File: src/rtl/subleq_hs.sv
// Subleq OISC core: mem[B] := mem[B] - mem[A], branch to C when the result is <= 0.
// Single unified memory reached through a registered request/acknowledge handshake.
module subleq_hs #(
  parameter int BITS        = 16,
  parameter int COUNT_BITS  = 32,
  parameter bit HALT_ON_NEG = 1'b1
) (
  input  logic                  clock,
  input  logic                  reset,
  input  logic                  run,
  output logic                  mem_req,
  output logic                  mem_we,
  output logic [BITS-1:0]       mem_addr,
  output logic [BITS-1:0]       mem_wdata,
  input  logic [BITS-1:0]       mem_rdata,
  input  logic                  mem_ack,
  output logic                  halt,
  output logic                  busy,
  output logic [BITS-1:0]       pc,
  output logic [COUNT_BITS-1:0] instr_count
);

  typedef enum logic [2:0] {
    S_PAUSED,
    S_FETCH_A,
    S_FETCH_B,
    S_FETCH_C,
    S_LOAD_A,
    S_LOAD_B,
    S_STORE,
    S_HALTED
  } state_t;

  localparam logic signed [BITS-1:0] ZERO = '0;

  state_t                r_state, w_state_nxt;
  logic [BITS-1:0]       r_pc, r_ra, r_rb, r_rc, r_va, r_vb;
  logic [BITS-1:0]       w_pc_nxt, w_ra_nxt, w_rb_nxt, w_rc_nxt, w_va_nxt, w_vb_nxt;
  logic [COUNT_BITS-1:0] r_count, w_count_nxt;
  logic                  r_req, r_we;
  logic [BITS-1:0]       r_addr, r_wdata;
  logic                  w_req_nxt, w_we_nxt;
  logic [BITS-1:0]       w_addr_nxt, w_wdata_nxt;
  logic                  w_ack, w_taken, w_halt_cond;
  logic signed [BITS-1:0] w_res;

  // While in STORE the write-data register already holds vb - va.
  assign w_ack       = r_req & mem_ack;
  assign w_res       = $signed(r_wdata);
  assign w_taken     = (w_res <= ZERO);
  assign w_halt_cond = w_taken && ((r_rc == r_pc) || (HALT_ON_NEG && r_rc[BITS-1]));

  always_comb begin
    w_state_nxt = r_state;
    w_pc_nxt    = r_pc;
    w_ra_nxt    = r_ra;
    w_rb_nxt    = r_rb;
    w_rc_nxt    = r_rc;
    w_va_nxt    = r_va;
    w_vb_nxt    = r_vb;
    w_count_nxt = r_count;
    case (r_state)
      S_PAUSED:  if (run) w_state_nxt = S_FETCH_A;
      S_FETCH_A: if (w_ack) begin w_ra_nxt = mem_rdata; w_state_nxt = S_FETCH_B; end
      S_FETCH_B: if (w_ack) begin w_rb_nxt = mem_rdata; w_state_nxt = S_FETCH_C; end
      S_FETCH_C: if (w_ack) begin w_rc_nxt = mem_rdata; w_state_nxt = S_LOAD_A;  end
      S_LOAD_A:  if (w_ack) begin w_va_nxt = mem_rdata; w_state_nxt = S_LOAD_B;  end
      S_LOAD_B:  if (w_ack) begin w_vb_nxt = mem_rdata; w_state_nxt = S_STORE;   end
      S_STORE: begin
        if (w_ack) begin
          w_count_nxt = r_count + COUNT_BITS'(1);
          w_pc_nxt    = w_taken ? r_rc : r_pc + BITS'(3);
          if (w_halt_cond)
            w_state_nxt = S_HALTED;
          else if (run)
            w_state_nxt = S_FETCH_A;
          else
            w_state_nxt = S_PAUSED;
        end
      end
      S_HALTED:  w_state_nxt = S_HALTED;
      default:   w_state_nxt = S_PAUSED;
    endcase

    // The request for the state being entered is registered on the same edge,
    // so it is stable from the first request cycle through the ack cycle.
    w_req_nxt   = 1'b1;
    w_we_nxt    = 1'b0;
    w_addr_nxt  = '0;
    w_wdata_nxt = '0;
    case (w_state_nxt)
      S_FETCH_A: w_addr_nxt = w_pc_nxt;
      S_FETCH_B: w_addr_nxt = w_pc_nxt + BITS'(1);
      S_FETCH_C: w_addr_nxt = w_pc_nxt + BITS'(2);
      S_LOAD_A:  w_addr_nxt = w_ra_nxt;
      S_LOAD_B:  w_addr_nxt = w_rb_nxt;
      S_STORE: begin
        w_we_nxt    = 1'b1;
        w_addr_nxt  = w_rb_nxt;
        w_wdata_nxt = w_vb_nxt - w_va_nxt;
      end
      default:   w_req_nxt = 1'b0;
    endcase
  end

  always_ff @(posedge clock) begin
    if (reset) begin
      r_state <= S_PAUSED;
      r_pc    <= '0;
      r_count <= '0;
      r_req   <= 1'b0;
      r_we    <= 1'b0;
      r_addr  <= '0;
      r_wdata <= '0;
    end else begin
      r_state <= w_state_nxt;
      r_pc    <= w_pc_nxt;
      r_count <= w_count_nxt;
      r_req   <= w_req_nxt;
      r_we    <= w_we_nxt;
      r_addr  <= w_addr_nxt;
      r_wdata <= w_wdata_nxt;
    end
  end

  // Operand registers carry no reset; they are always loaded before use.
  always_ff @(posedge clock) begin
    r_ra <= w_ra_nxt;
    r_rb <= w_rb_nxt;
    r_rc <= w_rc_nxt;
    r_va <= w_va_nxt;
    r_vb <= w_vb_nxt;
  end

  assign mem_req     = r_req;
  assign mem_we      = r_we;
  assign mem_addr    = r_addr;
  assign mem_wdata   = r_wdata;
  assign halt        = (r_state == S_HALTED);
  assign busy        = (r_state != S_PAUSED) && (r_state != S_HALTED);
  assign pc          = r_pc;
  assign instr_count = r_count;

endmodule

File: config.mk
export PLATFORM = ihp-sg13g2
export DESIGN_NAME = subleq_hs
export DESIGN_NICKNAME = d
export VERILOG_FILES = /design/src/rtl/subleq_hs.sv
export SDC_FILE = /design/constraint.sdc
export NUM_CORES = 1
export LEC_CHECK = 0
export CORE_MARGIN = 25
export CORE_UTILIZATION = 59
export CTS_CLUSTER_DIAMETER = 80
export DETAILED_ROUTE_END_ITERATION = 10
export DONT_BUFFER_PORTS = 1
export PLACE_DENSITY = 0.85
export SYNTH_ARGS = -nofsm -noshare
export SYNTH_HDL_FRONTEND = slang
export SYNTH_SLANG_ARGS = --single-unit
File: constraint.sdc
create_clock -name clock -period 4.4 [get_ports clock]
set_clock_uncertainty 0.15 [all_clocks]
set_input_delay 1.1 -clock clock [delete_from_list [all_inputs] [get_ports clock]]
set_output_delay 1.1 -clock clock [all_outputs]
set_load 0.03 [all_outputs]
==> flow_summary.ini, run 1 <==
[hold_path]
hold_path.class = flip-flop to flip-flop

[synthesis]
synth-compound-area-share_pct = 10.3
yosysSeqAreaShare_pct = 48.6
syn_area_um2 = 16600
synth-xor-area-share_pct = 6.37
synth_ff_type = dfrbpq_1
ys_ff_latch = 165
syn_inst = 987
yosysUniqueCellTypes = 33
synthMuxAreaShare_pct = 10.8
ys_warn_count = 1
yosys.area_share.simple_pct = 18.5
syn_avg_cell_area_um2 = 16.9
synth_comb_area_leader = simple AND/OR/NAND/NOR gates

[grt]
antenna_found_initial = 0
grt-ovfl-total = 0
grt_util_all_layers_pct = 8.73
grt_pass1_wl_um = 48200
grt_max_degree = 45
grt_pass1_vias = 7020

[placement]
placed_area_um2 = 17500
dp_hpwl_um = 24100
gp_congestion = 0.515
io_buffers = 0

[power_and_ir_drop]
power_density_nw_per_um2 = 207
netSwitchingFraction_pct = 15.8
p_leak_nw = 676
netSwitchingPower_mw = 0.625
seqPwrFrac_pct = 55.6
pwr-share-clk_pct = 39.7
pwr-share-comb_pct = 4.7
peakVddDrop_mv = 3.97
p_int_mw = 3.33

[timing]
tightestPinTransition_ps = 436
post-route-period-util_pct = 82.4
drv_fanout = 1
fin_crit_ps = 3620
fmax_mhz = 276
fin_setup_tns_ps = 0
setup_viol = 0
hold_viol_final = 0
relSlewSlack_pct = 82.6
slew_viol_final = 0
rsz0062_at_grt = false

[clock_network]
cts_resized = 0
h-tree-depth = 5
postCtsSetupRepairBufs = 0
cts_tree = built
cts_made_buffers = 49
hold_buffers = 0
cts_sinks = 165
cts_buffer_depth = 3
clk_latency_ps = 380
cts-root-buf = buf_8
clk_pin_slew_worst_paths_ps = 20

[detailed_routing]
first_pass_iters = 4
viasPerCell = 6.05
wire_per_inst_um = 27.0
first_iter_violations = 437
vias = 7076
drt_wl_total_um = 31600
postRouteAntennaNets = 0
drc = 0

[floorplan]
die_h_um = 218
coreArea_um2 = 27900
io_pins = 104
dieArea_um2 = 47500
taps = 0
fp-row-count = 44
initial_core_util_pct = 59.7
fp.dieW_um = 218

[finish]
fillCellCount = 1229
final_nets = 1186
syn2layout_area_growth_pct = 14.6
drive_gt1_share_pct = 4.79
antenna_cells = 0
layout_common_cells = 165 x dfrbpq_1, 165 x tiehi, 99 x mux2_1
fin_area_um2 = 19100

[setup_path]
cp_num_buf_inv = 0
r2r_slack_ps = 1070
critPathKind = input pin to flip-flop
crit_required_ps = 4500
critPathSlowestCell = or4_1
cp_cell_sequence = nand3_1 -> nor4_2 -> and4_1 -> and4_2 -> nand4_1 -> nor4_2 -> nand4_1 -> or4_1 -> nor3_2 -> and4_2 -> nand3_1 -> xor2_1 -> nor2_2
max_stage_delay_ps = 310
crit_arrival_ps = 3720
crit_family = simple AND/OR/NAND/NOR gates
cp-end-kind = flip-flop
cp_max_fo = 6
start_kind = input pin

[run_status]
outcome = finished, violations left
violations = fanout limit

[run]
cap_violations = 0
-- metrics by stage --
stage	util, %	instances	hold slack (ps)	total power, mW	setup WS, ps
finish	68.5	1169	178	3.96	776
global route	68.5	1169	194	4.06	645
CTS	68.5	1169	181	3.97	834
detailed placement	63.0	1115	173	2.39	500
global placement	63.0	1115	169	2.38	626
floorplan	-	1151	147	2.36	714
-- final cells by class --
| cell class | count | area (um^2) | share of cell area [%] |
|---|---|---|---|
| tie | 165 | 1200 | 6.28 |
| inverter | 55 | 299 | 1.57 |
| sequential | 165 | 8080 | 42.4 |
| clock inverter | 5 | 27.2 | 0.143 |
| multi-input combinational | 687 | 7650 | 40.1 |
| clock buffer | 49 | 1500 | 7.88 |
| timing repair buffer | 43 | 312 | 1.64 |
-- logic make-up after synthesis --
| kind of cell | count (synthesis) |
|---|---|
| and+or+nand+nor | 348 |
| muxes | 99 |
| buffers and inverters | 134 |
| other | 1 |
| DFF | 165 |
| AOI/OAI and AO/OA | 167 |
| xor gates and xnor gates | 73 |
-- registers in the layout, indices dropped and copies added, names as in the netlist --
register and flops:
mem_req 1, mem_we 1, r_vb 16, r_rb 16, r_va 16, pc 16, mem_wdata 16, r_state 3
r_rc 16, instr_count 32, mem_addr 16, r_ra 16
-- per-layer routing --
metal	GRT usage, %	share of wire, %	wire length [um]
Metal2	21.5	53	16600
Metal3	14.1	45	14100
Metal4	0.138	2.8	897
Metal5	0	0	0
-- cell usage after synthesis, types with 2 or more instances --
master,count,share of area [%]
a21o_1,13,0.99
nand2b_1,28,1.5
and4_1,2,0.17
buf_4,3,0.26
and2_1,35,1.9
a22oi_1,41,2.7
buf_1,72,3.1
or4_1,3,0.26
o21ai_1,56,3.1
a21oi_1,43,2.3
a221oi_1,14,1.2
nand4_1,11,0.72
mux2_1,99,11
nor4_2,3,0.39
nand2_1,52,2.3
or3_1,3,0.23
nor3_1,23,1.3
xor2_1,16,1.4
xnor2_1,57,5.0
dfrbpq_1,165,49
or2_1,9,0.49
inv_1,55,1.8
and3_1,5,0.38
buf_2,4,0.22
and4_2,2,0.20
nor4_1,16,1.0
nor2_1,96,4.2
nand3_1,24,1.3
nand3b_1,8,0.61
nor2b_1,26,1.4
-- power groups by stage --
stage	logic, mW	clock network (mW)	registers [mW]
after CTS	0.180	1.59	2.20
after global routing	0.203	1.65	2.21
after detailed placement	0.178	0	2.22
after global placement	0.173	0	2.21
after floorplan	0.164	0	2.20
final	0.185	1.57	2.20
-- path summary, 6_finish.rpt --
check / start / to / cells after the start
min reg2reg: r_ra[0] / r_ra[0] / 1
max reg2reg: mem_req / instr_count[31] / 13
max: mem_ack / instr_count[31] / 13
min: r_ra[0] / r_ra[0] / 1
(Power assumes the default switching activity.)
==> run 2, diff against run 1 <==
- clock period: 4.4 -> 3.4 ns (I/O delays scaled with it)
==> flow_summary.ini, run 2 (synthesis gave the netlist of run 1 again) <==
[power_and_ir_drop]
pwr-share-comb_pct = 4.7
p_int_mw = 4.31
netSwitchingPower_mw = 0.811
seqPwrFrac_pct = 55.6
power_density_nw_per_um2 = 266
peakVddDrop_mv = 4.69
p_leak_nw = 667
netSwitchingFraction_pct = 15.8
pwr-share-clk_pct = 39.7

[setup_path]
crit_family = simple AND/OR/NAND/NOR gates
r2r_start = mem_req
cp_num_buf_inv = 0
cp_cell_sequence = and2_1 -> nand2_1 -> a221oi_1 -> nand4_1 -> a21oi_1 -> o21ai_1 -> a221oi_1 -> nor3_1 -> nor4_1 -> a22oi_1 -> nor2b_1 -> nor4_1 -> or4_1
max_stage_delay_ps = 300
cp-end-kind = flip-flop
start_kind = input pin
crit_path_start = mem_ack
critPathKind = input pin to flip-flop
crit_arrival_ps = 3110
cp_max_fo = 8
crit_required_ps = 3500
critPathSlowestCell = a221oi_1

[clock_network]
cts_resized = 0
cts_made_buffers = 49
h-tree-depth = 5
hold_buffers = 0
clk_pin_slew_worst_paths_ps = 30
cts_buffer_depth = 3
cts_tree = built
cts_sinks = 165
cts-root-buf = buf_8
clk_latency_ps = 380
postCtsSetupRepairBufs = 0

[floorplan]
coreArea_um2 = 27900
fp.dieW_um = 218
fp-row-count = 44
taps = 0
io_pins = 104
initial_core_util_pct = 59.7
dieArea_um2 = 47500
die_h_um = 218

[grt]
grt_util_all_layers_pct = 9.08
grt_util_metal3_pct = 14.4
grt-ovfl-total = 0
grt_pass1_vias = 7294
busiest_layer = Metal2
gr-usage-metal4_pct = 0.0369
antenna_found_initial = 0
grt_max_degree = 45
grt_pass1_wl_um = 50200
use_metal2_pct = 22.8

[timing]
fin_setup_tns_ps = 0
fin_crit_ps = 3020
drv_fanout = 1
fmax_mhz = 332
post-route-period-util_pct = 88.7
setup_viol = 0
hold_viol_final = 0
relSlewSlack_pct = 82.0
setup_ws_ps = 384
tightestPinTransition_ps = 452
rsz0062_at_grt = false
slew_viol_final = 0

[finish]
drive_gt1_share_pct = 4.78
layout_common_cells = 165 x dfrbpq_1, 165 x tiehi, 99 x mux2_1
syn2layout_area_growth_pct = 15.7
final_core_util_pct = 69.1
final_nets = 1209
largest_register_ffs = 32
layout.cells.non_filler = 1192
antenna_cells = 0
fin_area_um2 = 19300

[detailed_routing]
vias = 7331
postRouteAntennaNets = 0
drc = 0
first_iter_violations = 487
drt_wl_total_um = 32300
first_pass_iters = 5
wire_per_inst_um = 27.1
viasPerCell = 6.15

[placement]
dpl.cell_count = 1138
io_buffers = 0
placed_area_um2 = 17700
dp_hpwl_um = 24800
pre_cts_slack_ps = 65.6
gp_congestion = 0.521

[run_status]
outcome = finished, violations left
violations = fanout limit

[run]
cap_violations = 0

[hold_path]
min_from = r_va[15]
hold_path.class = flip-flop to flip-flop
[run 2: layout make-up]
cell class / count / area, um^2
tie cells: 165 / 1200
multi-input cells: 687 / 7650
fillers: 1203 / 8600
inverters: 55 / 299
clock buffers: 49 / 1500
repair buffers: 66 / 495
clock inverters: 5 / 27.2
flip-flops and latches: 165 / 8080
[run 2: metrics by stage]
stage	power (mW)	hold WS, ps
floorplan	3.06	147
global placement	3.09	170
detailed placement	3.10	172
CTS	5.13	183
global route	5.27	187
finish	5.12	182
[run 2: worst paths after layout]
path	depth (start not counted)	to	slack (ps)
max reg2reg	13	mem_wdata[15]	430
min reg2reg	1	r_va[15]	180
min	1	r_va[15]	180
max	13	mem_wdata[15]	380
[run 2: metal layers]
layer | share of wire, % | up-vias | wire length, um
Metal2 | 52 | 3301 | 16700
Metal1 | - | 3746 | -
Metal3 | 44 | 282 | 14200
Metal4 | 4.3 | 2 | 1380
Metal5 | 0.019 | - | 6
[run 2: power by group through the flow]
stage	registers, mW	clock network (mW)	logic [mW]
2_1_floorplan	2.84	0	0.212
3_3_place_gp	2.86	0	0.226
3_5_place_dp	2.87	0	0.232
4_1_cts	2.85	2.05	0.235
5_1_grt	2.86	2.15	0.265
6_report	2.85	2.03	0.241
